`src/rtl/sr_pulse_driver_if.sv`:
```
// rtl/sr_pulse_driver_if.sv - command handshake bundle between control logic and the SR pulse driver
interface sr_pulse_driver_if;
    logic cmd_valid;
    logic cmd_op;
    logic cmd_ready;
    logic cmd_done;
    logic cmd_ok;

    modport master (
        output cmd_valid,
        output cmd_op,
        input  cmd_ready,
        input  cmd_done,
        input  cmd_ok
    );

    modport slave (
        input  cmd_valid,
        input  cmd_op,
        output cmd_ready,
        output cmd_done,
        output cmd_ok
    );
endinterface

```
`src/rtl/sr_pulse_driver.sv`:
```
// rtl/sr_pulse_driver.sv - timed active-low set/reset pulse generator for a NAND SR latch with q feedback check
module sr_pulse_driver #(
    parameter int PULSE_W        = 2,
    parameter int GAP_W          = 2,
    parameter bit SKIP_REDUNDANT = 1'b1
) (
    input  logic               clk,
    input  logic               rst_n,
    sr_pulse_driver_if.slave   cmd,
    output logic               sbar,
    output logic               rbar,
    input  logic               q_fb,
    output logic               q_shadow,
    output logic               err,
    input  logic               err_clr
);
    typedef enum logic [1:0] {IDLE, PULSE, GAP} state_t;

    state_t     state;
    logic [3:0] cnt;
    logic       op_q;
    logic       known;
    logic       q_s1;
    logic       q_s2;
    logic       ready_q;
    logic       done_q;
    logic       ok_q;

    assign cmd.cmd_ready = ready_q;
    assign cmd.cmd_done  = done_q;
    assign cmd.cmd_ok    = ok_q;

    always_ff @(posedge clk or negedge rst_n) begin
        if (!rst_n) begin
            state    <= IDLE;
            cnt      <= 4'd0;
            op_q     <= 1'b0;
            known    <= 1'b0;
            q_shadow <= 1'b0;
            q_s1     <= 1'b0;
            q_s2     <= 1'b0;
            sbar     <= 1'b1;
            rbar     <= 1'b1;
            ready_q  <= 1'b1;
            done_q   <= 1'b0;
            ok_q     <= 1'b0;
            err      <= 1'b0;
        end else begin
            q_s1   <= q_fb;
            q_s2   <= q_s1;
            done_q <= 1'b0;
            ok_q   <= 1'b0;

            // err reacts to the completion strobe itself, so a set always beats a same-cycle clear
            if (done_q && !ok_q) begin
                err <= 1'b1;
            end else if (err_clr) begin
                err <= 1'b0;
            end

            case (state)
                IDLE: begin
                    if (cmd.cmd_valid) begin
                        if (SKIP_REDUNDANT && known && (cmd.cmd_op == q_shadow)) begin
                            done_q <= 1'b1;
                            ok_q   <= (q_s2 == q_shadow);
                        end else begin
                            state   <= PULSE;
                            cnt     <= 4'(PULSE_W - 1);
                            op_q    <= cmd.cmd_op;
                            ready_q <= 1'b0;
                            if (cmd.cmd_op) begin
                                sbar <= 1'b0;
                            end else begin
                                rbar <= 1'b0;
                            end
                        end
                    end
                end
                PULSE: begin
                    if (cnt == 4'd0) begin
                        state <= GAP;
                        cnt   <= 4'(GAP_W - 1);
                        sbar  <= 1'b1;
                        rbar  <= 1'b1;
                    end else begin
                        cnt <= cnt - 4'd1;
                    end
                end
                GAP: begin
                    if (cnt == 4'd0) begin
                        state    <= IDLE;
                        ready_q  <= 1'b1;
                        done_q   <= 1'b1;
                        ok_q     <= (q_s2 == op_q);
                        q_shadow <= op_q;
                        known    <= 1'b1;
                    end else begin
                        cnt <= cnt - 4'd1;
                    end
                end
                default: state <= IDLE;
            endcase
        end
    end
endmodule
```
`src/flat_wrapper.sv`:
```
// flat-port wrapper written by rule: the top's interface ports become plain ports
module sr_pulse_driver_flat 
#(
    parameter int PULSE_W        = 2,
    parameter int GAP_W          = 2,
    parameter bit SKIP_REDUNDANT = 1'b1
)
  (clk, rst_n, sbar, rbar, q_fb, q_shadow, err, err_clr, cmd_cmd_valid, cmd_cmd_op, cmd_cmd_ready, cmd_cmd_done, cmd_cmd_ok);
  sr_pulse_driver_if cmd_i ();
  input  logic clk;
  input  logic rst_n;
  output logic sbar;
  output logic rbar;
  input  logic q_fb;
  output logic q_shadow;
  output logic err;
  input  logic err_clr;
  input wire logic [$bits(cmd_i.cmd_valid)-1:0] cmd_cmd_valid;
  input wire logic [$bits(cmd_i.cmd_op)-1:0] cmd_cmd_op;
  output wire logic [$bits(cmd_i.cmd_ready)-1:0] cmd_cmd_ready;
  output wire logic [$bits(cmd_i.cmd_done)-1:0] cmd_cmd_done;
  output wire logic [$bits(cmd_i.cmd_ok)-1:0] cmd_cmd_ok;
  assign cmd_i.cmd_valid = cmd_cmd_valid;
  assign cmd_i.cmd_op = cmd_cmd_op;
  assign cmd_cmd_ready = cmd_i.cmd_ready;
  assign cmd_cmd_done = cmd_i.cmd_done;
  assign cmd_cmd_ok = cmd_i.cmd_ok;
  sr_pulse_driver #(.PULSE_W(PULSE_W), .GAP_W(GAP_W), .SKIP_REDUNDANT(SKIP_REDUNDANT)) u_core (.clk(clk), .rst_n(rst_n), .cmd(cmd_i), .sbar(sbar), .rbar(rbar), .q_fb(q_fb), .q_shadow(q_shadow), .err(err), .err_clr(err_clr));
endmodule
```
`config.mk`:
```
export PLATFORM = ihp-sg13g2
export DESIGN_NAME = sr_pulse_driver_flat
export DESIGN_NICKNAME = d
export VERILOG_FILES = /design/src/rtl/sr_pulse_driver_if.sv /design/src/rtl/sr_pulse_driver.sv /design/src/flat_wrapper.sv
export SDC_FILE = /design/constraint.sdc
export NUM_CORES = 1
export LEC_CHECK = 0
export BUFFER_PORTS_ARGS = -buffer_cell sg13g2_buf_2
export CORE_AREA = 20 20 83 86
export CTS_CLUSTER_DIAMETER = 30
export CTS_CLUSTER_SIZE = 4
export DETAILED_ROUTE_END_ITERATION = 12
export DIE_AREA = 0 0 103 106
export GPL_TIMING_DRIVEN = 0
export PLACE_DENSITY = 0.53
export SKIP_CTS_REPAIR_TIMING = 1
export SLEW_MARGIN = 20
export SYNTH_ARGS = -nofsm -noshare
export SYNTH_HDL_FRONTEND = slang
export SYNTH_SLANG_ARGS = --single-unit
```
`constraint.sdc`:
```
create_clock -name clk -period 1.34 [get_ports clk]
set_input_delay 0.134 -clock clk [delete_from_list [all_inputs] [get_ports clk]]
set_output_delay 0.134 -clock clk [all_outputs]
set_load 0.02 [all_outputs]
```
`ihp-sg13g2_excerpts/config.mk`:
```
# From ihp-sg13g2/config.mk (excerpt)
# A value set with ?= is a default, which the design's own settings replace.
export DONT_USE_CELLS += \
sg13g2_lgcp_1 \
sg13g2_sighold \
sg13g2_slgcp_1 \
sg13g2_dfrbp_2
export CORE_MARGIN ?= 17.5
export PLACE_DENSITY ?= 0.65
export MIN_ROUTING_LAYER    ?= Metal2
export MAX_ROUTING_LAYER    ?= Metal5
```
`ihp-sg13g2_excerpts/tech.lef`:
```
# From ihp-sg13g2/lef/sg13g2_tech.lef (excerpt)
LAYER Metal1
  TYPE ROUTING ;
  DIRECTION HORIZONTAL ;
  PITCH 0.42 ;
  WIDTH 0.16 ;
END Metal1
LAYER Metal2
  TYPE ROUTING ;
  DIRECTION VERTICAL ;
  PITCH 0.48 ;
  WIDTH 0.20 ;
END Metal2
LAYER Metal3
  TYPE ROUTING ;
  DIRECTION HORIZONTAL ;
  PITCH 0.42 ;
  WIDTH 0.20 ;
END Metal3
LAYER Metal4
  TYPE ROUTING ;
  DIRECTION VERTICAL ;
  PITCH 0.48 ;
  WIDTH 0.20 ;
END Metal4
LAYER Metal5
  TYPE ROUTING ;
  DIRECTION HORIZONTAL ;
  PITCH 0.42 ;
  WIDTH 0.20 ;
END Metal5
# From ihp-sg13g2/lef/sg13g2_stdcell.lef (excerpt)
SITE CoreSite
  CLASS CORE ;
  SIZE 0.48 BY 3.78 ;
END CoreSite
```
`ihp-sg13g2_excerpts/setRC.tcl`:
```
# From ihp-sg13g2/setRC.tcl (excerpt)
# kohm/um and pF/um, for estimates until the routed wires are extracted.
set_layer_rc -layer Metal2 -resistance 2.53519E-03 -capacitance 1.69121E-04
set_layer_rc -layer Metal3 -resistance 1.54329E-03 -capacitance 1.82832E-04
set_layer_rc -layer Metal4 -resistance 6.31424E-04 -capacitance 1.66454E-04
set_layer_rc -layer Metal5 -resistance 6.84051E-04 -capacitance 8.57431E-05
set_wire_rc -signal -resistance 2.07259E-03 -capacitance 1.73072E-04
set_wire_rc -clock -resistance 2.48603E-03 -capacitance 1.44812E-04
```
`ihp-sg13g2_excerpts/cells.lib`:
```
/* Excerpt of the cell library that the flow read, with its values unchanged. It holds, for a
   selection of cell families, the type with the most instances after synthesis of run 1. It also
   covers part of the worst setup path after layout of run 1. Some of that path's arcs have their
   delay table, in full. Of an arc's conditions, only those that set its delay on the path are kept.
   Other cells, attributes and tables are omitted. */
/* ihp-sg13g2/lib/sg13g2_stdcell_typ_1p20V_25C.lib */
library (sg13g2_stdcell_typ_1p20V_25C) {
  delay_model : table_lookup;
  capacitive_load_unit (1,pf);
  leakage_power_unit : "1pW";
  time_unit : "1ns";
  voltage_unit : "1V";
  input_threshold_pct_fall : 50;
  input_threshold_pct_rise : 50;
  nom_temperature : 25;
  nom_voltage : 1.2;
  output_threshold_pct_fall : 50;
  output_threshold_pct_rise : 50;
  slew_lower_threshold_pct_fall : 20;
  slew_lower_threshold_pct_rise : 20;
  slew_upper_threshold_pct_fall : 80;
  slew_upper_threshold_pct_rise : 80;
  operating_conditions (sg13g2_stdcell_typ_1p20V_25C) {
    process : 1;
    temperature : 25;
    voltage : 1.2;
  }
  lu_table_template (TIMING_DELAY_7x7ds1) {
    variable_1 : input_net_transition;
    variable_2 : total_output_net_capacitance;
  }
  cell (sg13g2_a22oi_1) {
    area : 10.8486;
    pin (Y) {
      direction : "output";
      function : "!((A1*A2)+(B1*B2))";
      timing () {
        related_pin : "A2";
        timing_sense : negative_unate;
        timing_type : combinational;
        when : "(A1 * B1)";
        cell_fall (TIMING_DELAY_7x7ds1) {
          index_1 ("0.0186, 0.0966, 0.174, 0.3294, 0.6408, 1.263, 2.5074");
          index_2 ("0.001, 0.0234, 0.039, 0.0648, 0.108, 0.18, 0.3");
          values ( \
            "0.0483823, 0.143352, 0.207556, 0.313234, 0.489833, 0.783476, 1.27286", \
            "0.0785711, 0.180684, 0.24529, 0.35105, 0.527692, 0.821877, 1.31111", \
            "0.0991092, 0.213344, 0.280313, 0.387183, 0.563914, 0.857796, 1.34772", \
            "0.128457, 0.267354, 0.341973, 0.455268, 0.635353, 0.929886, 1.41931", \
            "0.169431, 0.35269, 0.443231, 0.572798, 0.768603, 1.07312, 1.56514", \
            "0.22376, 0.479604, 0.596449, 0.759849, 0.99071, 1.33081, 1.84813", \
            "0.296955, 0.653392, 0.818748, 1.03711, 1.3335, 1.7479, 2.33821" \
          );
        }
      }
    }
    pin (A1) {
      direction : "input";
      capacitance : 0.00310361;
      rise_capacitance : 0.00308057;
      fall_capacitance : 0.00312665;
    }
    pin (A2) {
      direction : "input";
      capacitance : 0.00309569;
      rise_capacitance : 0.00314706;
      fall_capacitance : 0.00304433;
    }
    pin (B1) {
      direction : "input";
      capacitance : 0.00303787;
      rise_capacitance : 0.00317505;
      fall_capacitance : 0.0029007;
    }
    pin (B2) {
      direction : "input";
      capacitance : 0.00301539;
      rise_capacitance : 0.00307879;
      fall_capacitance : 0.002952;
    }
  }
  cell (sg13g2_dfrbpq_1) {
    area : 48.9888;
    cell_leakage_power : 510.516;
    pin (Q) {
      direction : "output";
      function : "IQ";
      timing () {
        related_pin : "CLK";
        timing_sense : non_unate;
        timing_type : rising_edge;
        cell_fall (TIMING_DELAY_7x7ds1) {
          index_1 ("0.0186, 0.0966, 0.174, 0.3294, 0.6408, 1.263, 2.5074");
          index_2 ("0.001, 0.0234, 0.039, 0.0648, 0.108, 0.18, 0.3");
          values ( \
            "0.154285, 0.209118, 0.243731, 0.300859, 0.396453, 0.555453, 0.820278", \
            "0.191894, 0.246853, 0.281603, 0.338701, 0.434144, 0.593605, 0.857955", \
            "0.217177, 0.272107, 0.306819, 0.363899, 0.459339, 0.618299, 0.883161", \
            "0.253708, 0.308658, 0.343414, 0.400468, 0.495945, 0.654813, 0.919667", \
            "0.304544, 0.359502, 0.394272, 0.451322, 0.546755, 0.705678, 0.97054", \
            "0.373717, 0.428682, 0.463415, 0.520528, 0.615938, 0.774976, 1.03977", \
            "0.460282, 0.51517, 0.549932, 0.607023, 0.702482, 0.861511, 1.12629" \
          );
        }
      }
    }
    pin (CLK) {
      direction : "input";
      capacitance : 0.00276968;
      rise_capacitance : 0.00296935;
      fall_capacitance : 0.00253673;
    }
    pin (D) {
      direction : "input";
      capacitance : 0.00141962;
      rise_capacitance : 0.00140953;
      fall_capacitance : 0.00142972;
    }
    pin (RESET_B) {
      direction : "input";
      capacitance : 0.00508666;
      rise_capacitance : 0.00509659;
      fall_capacitance : 0.00507838;
    }
    ff (IQ,IQN) {
      clear : "RESET_B'";
      clocked_on : "CLK";
      next_state : "D";
    }
  }
  cell (sg13g2_inv_1) {
    area : 5.4432;
    cell_leakage_power : 63.0032;
    pin (Y) {
      direction : "output";
      function : "!(A)";
    }
    pin (A) {
      direction : "input";
      capacitance : 0.00286745;
      rise_capacitance : 0.0029192;
      fall_capacitance : 0.00281571;
    }
  }
  cell (sg13g2_o21ai_1) {
    area : 9.072;
    cell_leakage_power : 126.64;
    pin (Y) {
      direction : "output";
      function : "!((A1+A2)*B1)";
    }
    pin (A1) {
      direction : "input";
      capacitance : 0.00337155;
      rise_capacitance : 0.00346418;
      fall_capacitance : 0.00327892;
    }
    pin (A2) {
      direction : "input";
      capacitance : 0.0033406;
      rise_capacitance : 0.00352754;
      fall_capacitance : 0.00315366;
    }
    pin (B1) {
      direction : "input";
      capacitance : 0.00320963;
      rise_capacitance : 0.00329962;
      fall_capacitance : 0.00311964;
    }
  }
}
```
# The excerpt's cells in the synthesized netlist of run 1
[synth_cells_by_type]
columns = ["lib_cell", "n", "total_area_um2"]
rows = [
  ["dfrbpq_1", 17, 832.8],
  ["inv_1", 10, 54.4],
  ["o21ai_1", 8, 72.6],
  ["a22oi_1", 1, 10.8],
  ["types not in the excerpt (22)", 44, 466.3],
  ["total", 80, 1437.0],
]

# Cell delays on the worst setup path of the routed design of run 1
# Loads are pin plus wire capacitance. Wire resistance can move a delay away from a plain table lookup.
[layout_path_start]
kind = "reg2reg"
launch_clk_at_ns = 0.1756
[layout_arcs]
columns = ["lib_cell", "arc", "edge_in_out", "input_wire_delay_ns", "input_transition_ns", "output_load_pF", "arc_delay_ns", "out_arrival_ns"]
rows = [
  ["dfrbpq_1", "CLK->Q", "rise->fall", 0.0000, 0.0510, 0.0061, 0.1825, 0.3580],
  ["buf_1", "A->X", "fall->fall", 0.0000, 0.0282, 0.0334, 0.1343, 0.4923],
  ["nor4_2", "B->Y", "fall->rise", 0.0006, 0.1090, 0.0271, 0.2921, 0.7850],
  ["and2_1", "A->X", "rise->rise", 0.0004, 0.2770, 0.0092, 0.1661, 0.9515],
  ["buf_8", "A->X", "rise->rise", 0.0000, 0.0559, 0.0288, 0.0848, 1.0363],
  ["a22oi_1", "A2->Y", "rise->fall", 0.0004, 0.0286, 0.0046, 0.0677, 1.1045],
  ["a21oi_1", "A2->Y", "fall->rise", 0.0000, 0.0844, 0.0018, 0.0834, 1.1879],
]
[layout_path_end]
arrival_time_ns = 1.1879
required_ns = 1.3962
setup_slack_ns = 0.2083

==> out/metrics.yaml, run 1 <==
outcome:
  outcome: "finished, final reports clean"
floorplanning:
  initial_core_util_pct: 38.1
  die_w_um: 103
  core_um2: 3770
  ios: 13
  n_tap_cell: 0
  dieArea_um2: 10900
  chipHeight_um: 106
  fp-row-count: 16
yosys:
  synthTopCellsByArea: "dfrbpq_1 (58%), o21ai_1 (5.1%), a21oi_1 (4.4%), inv_1 (3.8%), nand2_1 (3.0%)"
  syn_inst: 80
  netlist_area_um2: 1440
  synth-main-ff-cell: "dfrbpq_1"
  yosysSeqAreaShare_pct: 58.0
  synth_cell_type_count: 26
  synth-seq-cells: 17
  syn-num-nets: 86
  synth.most_common_cell: "dfrbpq_1"
  yosysTopAreaCellShare_pct: 58.0
  synth_common_cells: "dfrbpq_1 (17), inv_1 (10), o21ai_1 (8), a21oi_1 (7), nand2_1 (6)"
  syn_avg_cell_area_um2: 18.0
  yosys_warnings: 1
  yosys.area.top_type: "dfrbpq_1"
global_routing:
  grt_max_degree: 9
  grt_usage_pct: 3.25
  grt_pass1_vias: 631
  antenna_found_initial: 0
  grt_pass1_wl_um: 3740
  grt_overflow: 0
placement:
  io_buffers: 12
  gp_congestion: 0.472
  place.detailed.hpwl_um: 1650
  place_inst: 97
timing:
  tns_ns: 0
  relSlewSlack_pct: 89.0
  worst_slew_pin_slew_ns: 0.277
  drv_fanout: 0
  max_freq_mhz: 884
  fin_crit_ns: 1.13
  hold_slack_ns: 0.0391
  slew_viol_final: 0
  setup_viol: 0
  hold_viol_final: 0
  post-route-period-util_pct: 84.5
  finClkSkew_ns: 0.0126
  rsz0062_at_grt: "false"
setup_path:
  crit_type: "reg2reg"
  worstSetupStartpoint: "u_core.cnt[0]$_DFFE_PN0P_"
  critical_path_required_ns: 1.40
  cpMaxStageDelayCell: "nor4_2"
  worst_ep_arrival_time_ns: 1.19
  crit_fanout: 8
  worst-path-buf-inv: 2
  startpoint_type: "register"
  path_cells: "buf_1 > nor4_2 > and2_1 > buf_8 > a22oi_1 > a21oi_1"
  critPathCaptureType: "register"
  max_stage_delay_ns: 0.29
  crit_family: "simple AND/OR/NAND/NOR gates"
  timing.rr.start: "u_core.cnt[0]$_DFFE_PN0P_"
drt:
  drtIter0Drc: 30
  via_per_inst: 5.81
  routed_wl_um: 2200
  wire_per_inst_um: 21.0
  via_count: 610
  drc: 0
  ant_nets: 0
  first_pass_iters: 4
worst_hold_path:
  hold_start: "q_fb"
  worstHoldPathType: "in2reg"
final_layout:
  final_cells: 105
  drive_above_1_share_pct: 22.9
  final_nets: 110
  diodes: 0
  area_delta_synth_final_pct: 14.4
  nFillCells: 228
power_and_ir_drop:
  p_per_area_nw_per_um2: 1020
  p_total_w: 0.00168
  peakVddDrop_mv: 6.85
  power.leakage_nw: 142
clock_tree:
  numCtsBuffers: 5
  cts_root_buf: "buf_2"
  htreeDepth: 2
  clk_pin_slew_ns: 0.05
  clk_latency_ns: 0.19
  clk_path_buf_depth: 2
  cts.sinks: 17
  cts_tree: "done"
flow_run:
  drv_cap: 0
-- logic make-up (layout without fill, tap and decap cells) --
family | count (synthesis) | in the layout | share of synthesized area [%]
mux | 1 | 1 | 1.26
buf+inv | 13 | 38 | 6.57
flops | 17 | 17 | 58.0
simple gates | 28 | 28 | 19.1
xor+xnor | 2 | 2 | 2.02
compound gates | 19 | 19 | 13.1
-- flip-flops by register name (all words and copies together), names as in the netlist --
signal                flops
u_core.cmd.cmd_ok         1
u_core.rbar               1
u_core.q_shadow           1
u_core.known              1
u_core.op_q               1
u_core.sbar               1
u_core.cmd.cmd_ready      1
u_core.cmd.cmd_done       1
u_core.err                1
u_core.state              2
u_core.cnt                4
u_core.q_s2               1
u_core.q_s1               1
-- path summary, 6_finish.rpt --
check                                                        end  slack (ns)  cells past startpoint
min in group asynchronous                u_core.op_q$_DFFE_PN0P_        0.13                      1
worst max register to register       u_core.cmd.cmd_ok$_DFF_PN0_        0.21                      6
max in group asynchronous       u_core.cmd.cmd_ready$_DFFE_PN1P_        0.92                      2
worst min-delay path                       u_core.q_s1$_DFF_PN0_        0.04                      1
worst min register to register             u_core.q_s2$_DFF_PN0_        0.20                      0
worst max-delay path                 u_core.cmd.cmd_ok$_DFF_PN0_        0.21                      6
-- final cells by class --
cell class / count / area [um^2] / area share (%)
Sequential cell: 17 / 833 / 50.7
Inverter: 10 / 54.4 / 3.31
Clock buffer: 5 / 45.4 / 2.76
Timing Repair Buffer: 17 / 145 / 8.83
Buffer: 3 / 39.9 / 2.43
Multi-Input combinational cell: 50 / 510 / 31.0
Clock inverter: 3 / 16.3 / 0.993
-- metal layers --
layer / vias to the layer above / wire length (um) / GRT usage [%]
Metal5: - / 0 / 0
Metal3: 2 / 1030 / 5.30
Metal4: 0 / 2 / 0
Metal1: 329 / - / -
Metal2: 279 / 1170 / 8.09
-- placed cells by master (no fill, tap or decap), drive strengths merged --
master  synthesis  final
dfrbpq         17     17
and2            2      2
inv            10     13
nor3            3      3
nand2b          3      3
a22oi           1      1
nor2            2      2
xnor2           1      1
xor2            1      1
buf             3     25
a21o            1      1
nand2           6      6
or2             4      4
mux2            1      1
nand3b          1      1
a221oi          2      2
nor2b           2      2
or3             2      2
a21oi           7      7
o21ai           8      8
nor4            3      3
-- metrics by stage --
step                      cell area, um^2  setup WS, ns  utilization, %
after floorplan                      1440         0.401               -
after global placement               1550         0.268            41.0
after detailed placement             1580         0.231            41.9
after CTS                            1640         0.210            43.6
after global routing                 1640         0.141            43.6
final                                1640         0.208            43.6
-- worst reg2reg max path, stage delays in order (launching register included) --
cell      delay (ns)
dfrbpq_1        0.18
buf_1           0.13
nor4_2          0.29
and2_1          0.17
buf_8           0.08
a22oi_1         0.07
a21oi_1         0.08
-- power breakdown --
group | internal, W | total [W] | switching [W]
clock | 0.0000810 | 0.000200 | 0.000119
combinational | 0.000236 | 0.000516 | 0.000280
sequential | 0.000894 | 0.000959 | 0.0000645
Power figures use the tool's default switching activity.
==> run 2, diff against run 1 <==
- ABC_AREA: default -> 1
- clock period: 1.34 -> 1.17 ns (I/O delays scaled with it)
==> run 2 against run 1 <==
Fmax is 20% higher. Cell count is 6.7% higher. Register-to-register slack better by 0.02 ns. Die area stayed put. Utilization hardly changed. Clock skew is 0.0059 ns lower. Wire length is 4.1% higher. Non-clock buffer count is 5 lower. Total power is 17% higher. Sequential share of layout area is 0.056 points higher. Critical endpoint is now u_core.q_shadow$_DFFE_PN0P_. Largest power group unchanged.
==> out/metrics.yaml, run 2 <==
floorplanning:
  core_um2: 3770  # unchanged
  chipHeight_um: 106  # unchanged
  n_tap_cell: 0  # unchanged
  dieArea_um2: 10900  # unchanged
  fp-row-count: 16  # unchanged
  initial_core_util_pct: 38.2  # +0.096 points
  die_w_um: 103  # unchanged
  ios: 13  # unchanged
drt:
  drc: 0  # unchanged
  wire_per_inst_um: 20.5  # -2.4%
  via_per_inst: 5.24  # -9.8%
  drtIter0Drc: 28  # -6.7%
  first_pass_iters: 4  # unchanged
  routed_wl_um: 2290  # +4.1%
  via_count: 587  # -3.8%
  ant_nets: 0  # unchanged
clock_tree:
  numCtsBuffers: 5  # unchanged
  clk_path_buf_depth: 2  # unchanged
  htreeDepth: 2  # unchanged
  clk_pin_slew_ns: 0.06  # about the same
  cts_tree: "done"
  cts_root_buf: "buf_2"
  cts.sinks: 17  # unchanged
  clk_latency_ns: 0.19  # about the same
timing:
  post-route-period-util_pct: 80.4  # -4.1 points
  hold_viol_final: 0  # unchanged
  drv_fanout: 0  # unchanged
  relSlewSlack_pct: 90.4  # +1.5 points
  finalWorstSetupSlack_ns: 0.229  # +0.0212 ns
  finClkSkew_ns: 0.00666  # -0.00590 ns
  worst_slew_pin_slew_ns: 0.240  # -0.0367 ns
  fin_crit_ns: 0.941  # -0.191 ns
  hold_slack_ns: 0.0768  # +0.0377 ns
  rsz0062_at_grt: "false"
  slew_viol_final: 0  # unchanged
  setup_viol: 0  # unchanged
  tns_ns: 0  # unchanged
  max_freq_mhz: 1060  # +20%
outcome:
  outcome: "finished, final reports clean"
global_routing:
  metal2_usage_pct: 7.63  # -0.46 points
  antenna_found_initial: 0  # unchanged
  grt_pass1_vias: 625  # -0.95%
  gr-usage-metal3_pct: 6.09  # +0.79 points
  grt_usage_pct: 3.38  # +0.13 points
  grt_overflow: 0  # unchanged
  metal4_usage_pct: 0  # unchanged
  grt-busiest-layer: "Metal2"
  grt_max_degree: 9  # unchanged
  grt_pass1_wl_um: 3750  # +0.19%
yosys:
  yosys.area.top_type: "dfrbpq_1"
  netlist_area_um2: 1440  # +0.25%
  synth-main-ff-cell: "dfrbpq_1"
  yosysTopAreaCellShare_pct: 57.8  # -0.15 points
  synth-seq-cells: 17  # unchanged
  synth_common_cells: "nand2_1 (21), dfrbpq_1 (17), inv_1 (12), a21oi_1 (8)"
  syn-num-nets: 95  # +10%
  synth.most_common_cell: "nand2_1"
  synthTopCellsByArea: "dfrbpq_1 (58%), nand2_1 (11%), a21oi_1 (5.0%), inv_1 (4.5%), nand2b_1 (3.1%)"
  yosys_warnings: 1  # unchanged
  yosysSeqAreaShare_pct: 57.8  # -0.15 points
  syn_avg_cell_area_um2: 16.2  # -9.9%
  syn_inst: 89  # +11%
  synth_cell_type_count: 17  # -35%
flow_run:
  drv_cap: 0  # unchanged
setup_path:
  critPathCaptureType: "register"
  critical_path_required_ns: 1.25  # -0.15 ns
  crit_type: "reg2reg"
  startpoint_type: "register"
  r2r_cells: 4  # -2
  crit_fanout: 5  # -3
  worst_ep_arrival_time_ns: 1.02  # -0.17 ns
placement:
  place_inst: 103  # +6.2%
  place.detailed.hpwl_um: 1770  # +7.8%
  io_buffers: 12  # unchanged
  place_ws_ns: 0.243  # +0.0128 ns
  gp_congestion: 0.473  # +0.15%
final_layout:
  largest_reg_flops: 4  # unchanged
  largest_registers: "u_core.cnt: 4 flops, u_core.state: 2 flops"
  drive_above_1_share_pct: 19.6  # -3.2 points
  final_cells: 112  # +6.7%
  seq_area_um2: 833  # unchanged
  utilization_pct: 43.5  # -0.048 points
  layout_commonest_cell: "nand2_1"
  largest_register: "u_core.cnt"
  multiInputGateArea_um2: 535  # +5.0%
  diodes: 0  # unchanged
  final_cell_mix: "nand2_1 (21), buf_2 (17), dfrbpq_1 (17), inv_1 (15), a21oi_1 (8)"
  nFillCells: 251  # +10%
  final_nets: 117  # +6.4%
  area_delta_synth_final_pct: 14.0
power_and_ir_drop:
  p_per_area_nw_per_um2: 1200  # +17%
  power.leakage_nw: 136  # -4.0%
  peakVddDrop_mv: 6.62  # -3.4%
worst_hold_path:
  min_path_cells: 2  # +1
  worstHoldPathType: "in2reg"
[run 2: cell types whose count changed after synthesis, moves of 3 or more]
cell	change
o21ai_1	-5
or2_2	-3
nor2_1	+3
nand2_1	+15
[run 2: cells by family (layout without fill, tap and decap cells)]
logic type | after synthesis | count (layout) | synth area share, %
AND/OR/NAND/NOR | 41 | 41 | 23.0
AO/OA/AOI/OAI | 12 | 12 | 7.81
multiplexers | 1 | 1 | 1.26
buffers and inverters | 13 | 36 | 5.04
flip-flops | 17 | 17 | 57.8
XOR/XNOR | 5 | 5 | 5.04
[run 2: report_power, final]
| group | switching (W) | internal, W |
|---|---|---|
| sequential | 0.0000775 | 0.00104 |
| clock | 0.000136 | 0.0000926 |
| combinational | 0.000375 | 0.000237 |
| total | 0.000588 | 0.00137 |
[run 2: final cells by class]
class / count / area share, %
Clock inverter: 3 / 0.994
Clock buffer: 5 / 2.76
Sequential cell: 17 / 50.7
Inverter: 13 / 4.42
Timing Repair Buffer: 15 / 8.51
Multi-Input combinational cell: 59 / 32.6
[run 2: worst paths after layout]
check                                           from                          end  slack (ns)
setup / recovery           u_core.cnt[1]$_DFFE_PN0P_  u_core.q_shadow$_DFFE_PN0P_        0.23
hold / removal                               err_clr       u_core.err$_DFFE_PN0P_        0.08
setup reg to reg           u_core.cnt[1]$_DFFE_PN0P_  u_core.q_shadow$_DFFE_PN0P_        0.23
hold reg to reg                u_core.q_s1$_DFF_PN0_        u_core.q_s2$_DFF_PN0_        0.20
max in group asynchronous                      rst_n        u_core.q_s1$_DFF_PN0_        0.50
min in group asynchronous                      rst_n  u_core.state[1]$_DFFE_PN0P_        0.11
[run 2: critical path: stages (launching register included)]
cell and delay (ns):
dfrbpq_1 0.22, nor2_2 0.08, nand3_1 0.20, nor2_2 0.15
mux2_1 0.18
[run 2: metrics by stage]
stage          power [W]  instance area [um^2]
2_1_floorplan    0.00156                  1440
3_3_place_gp     0.00174                  1550
3_5_place_dp     0.00176                  1560
4_1_cts          0.00199                  1630
5_1_grt          0.00211                  1640
6_report         0.00196                  1640
[run 2: metal layers]
layer / wire length (um) / part of all wire (%)
Metal2: 1090 / 48
Metal3: 1170 / 51
Metal4: 25 / 1.1
Metal5: 0 / 0
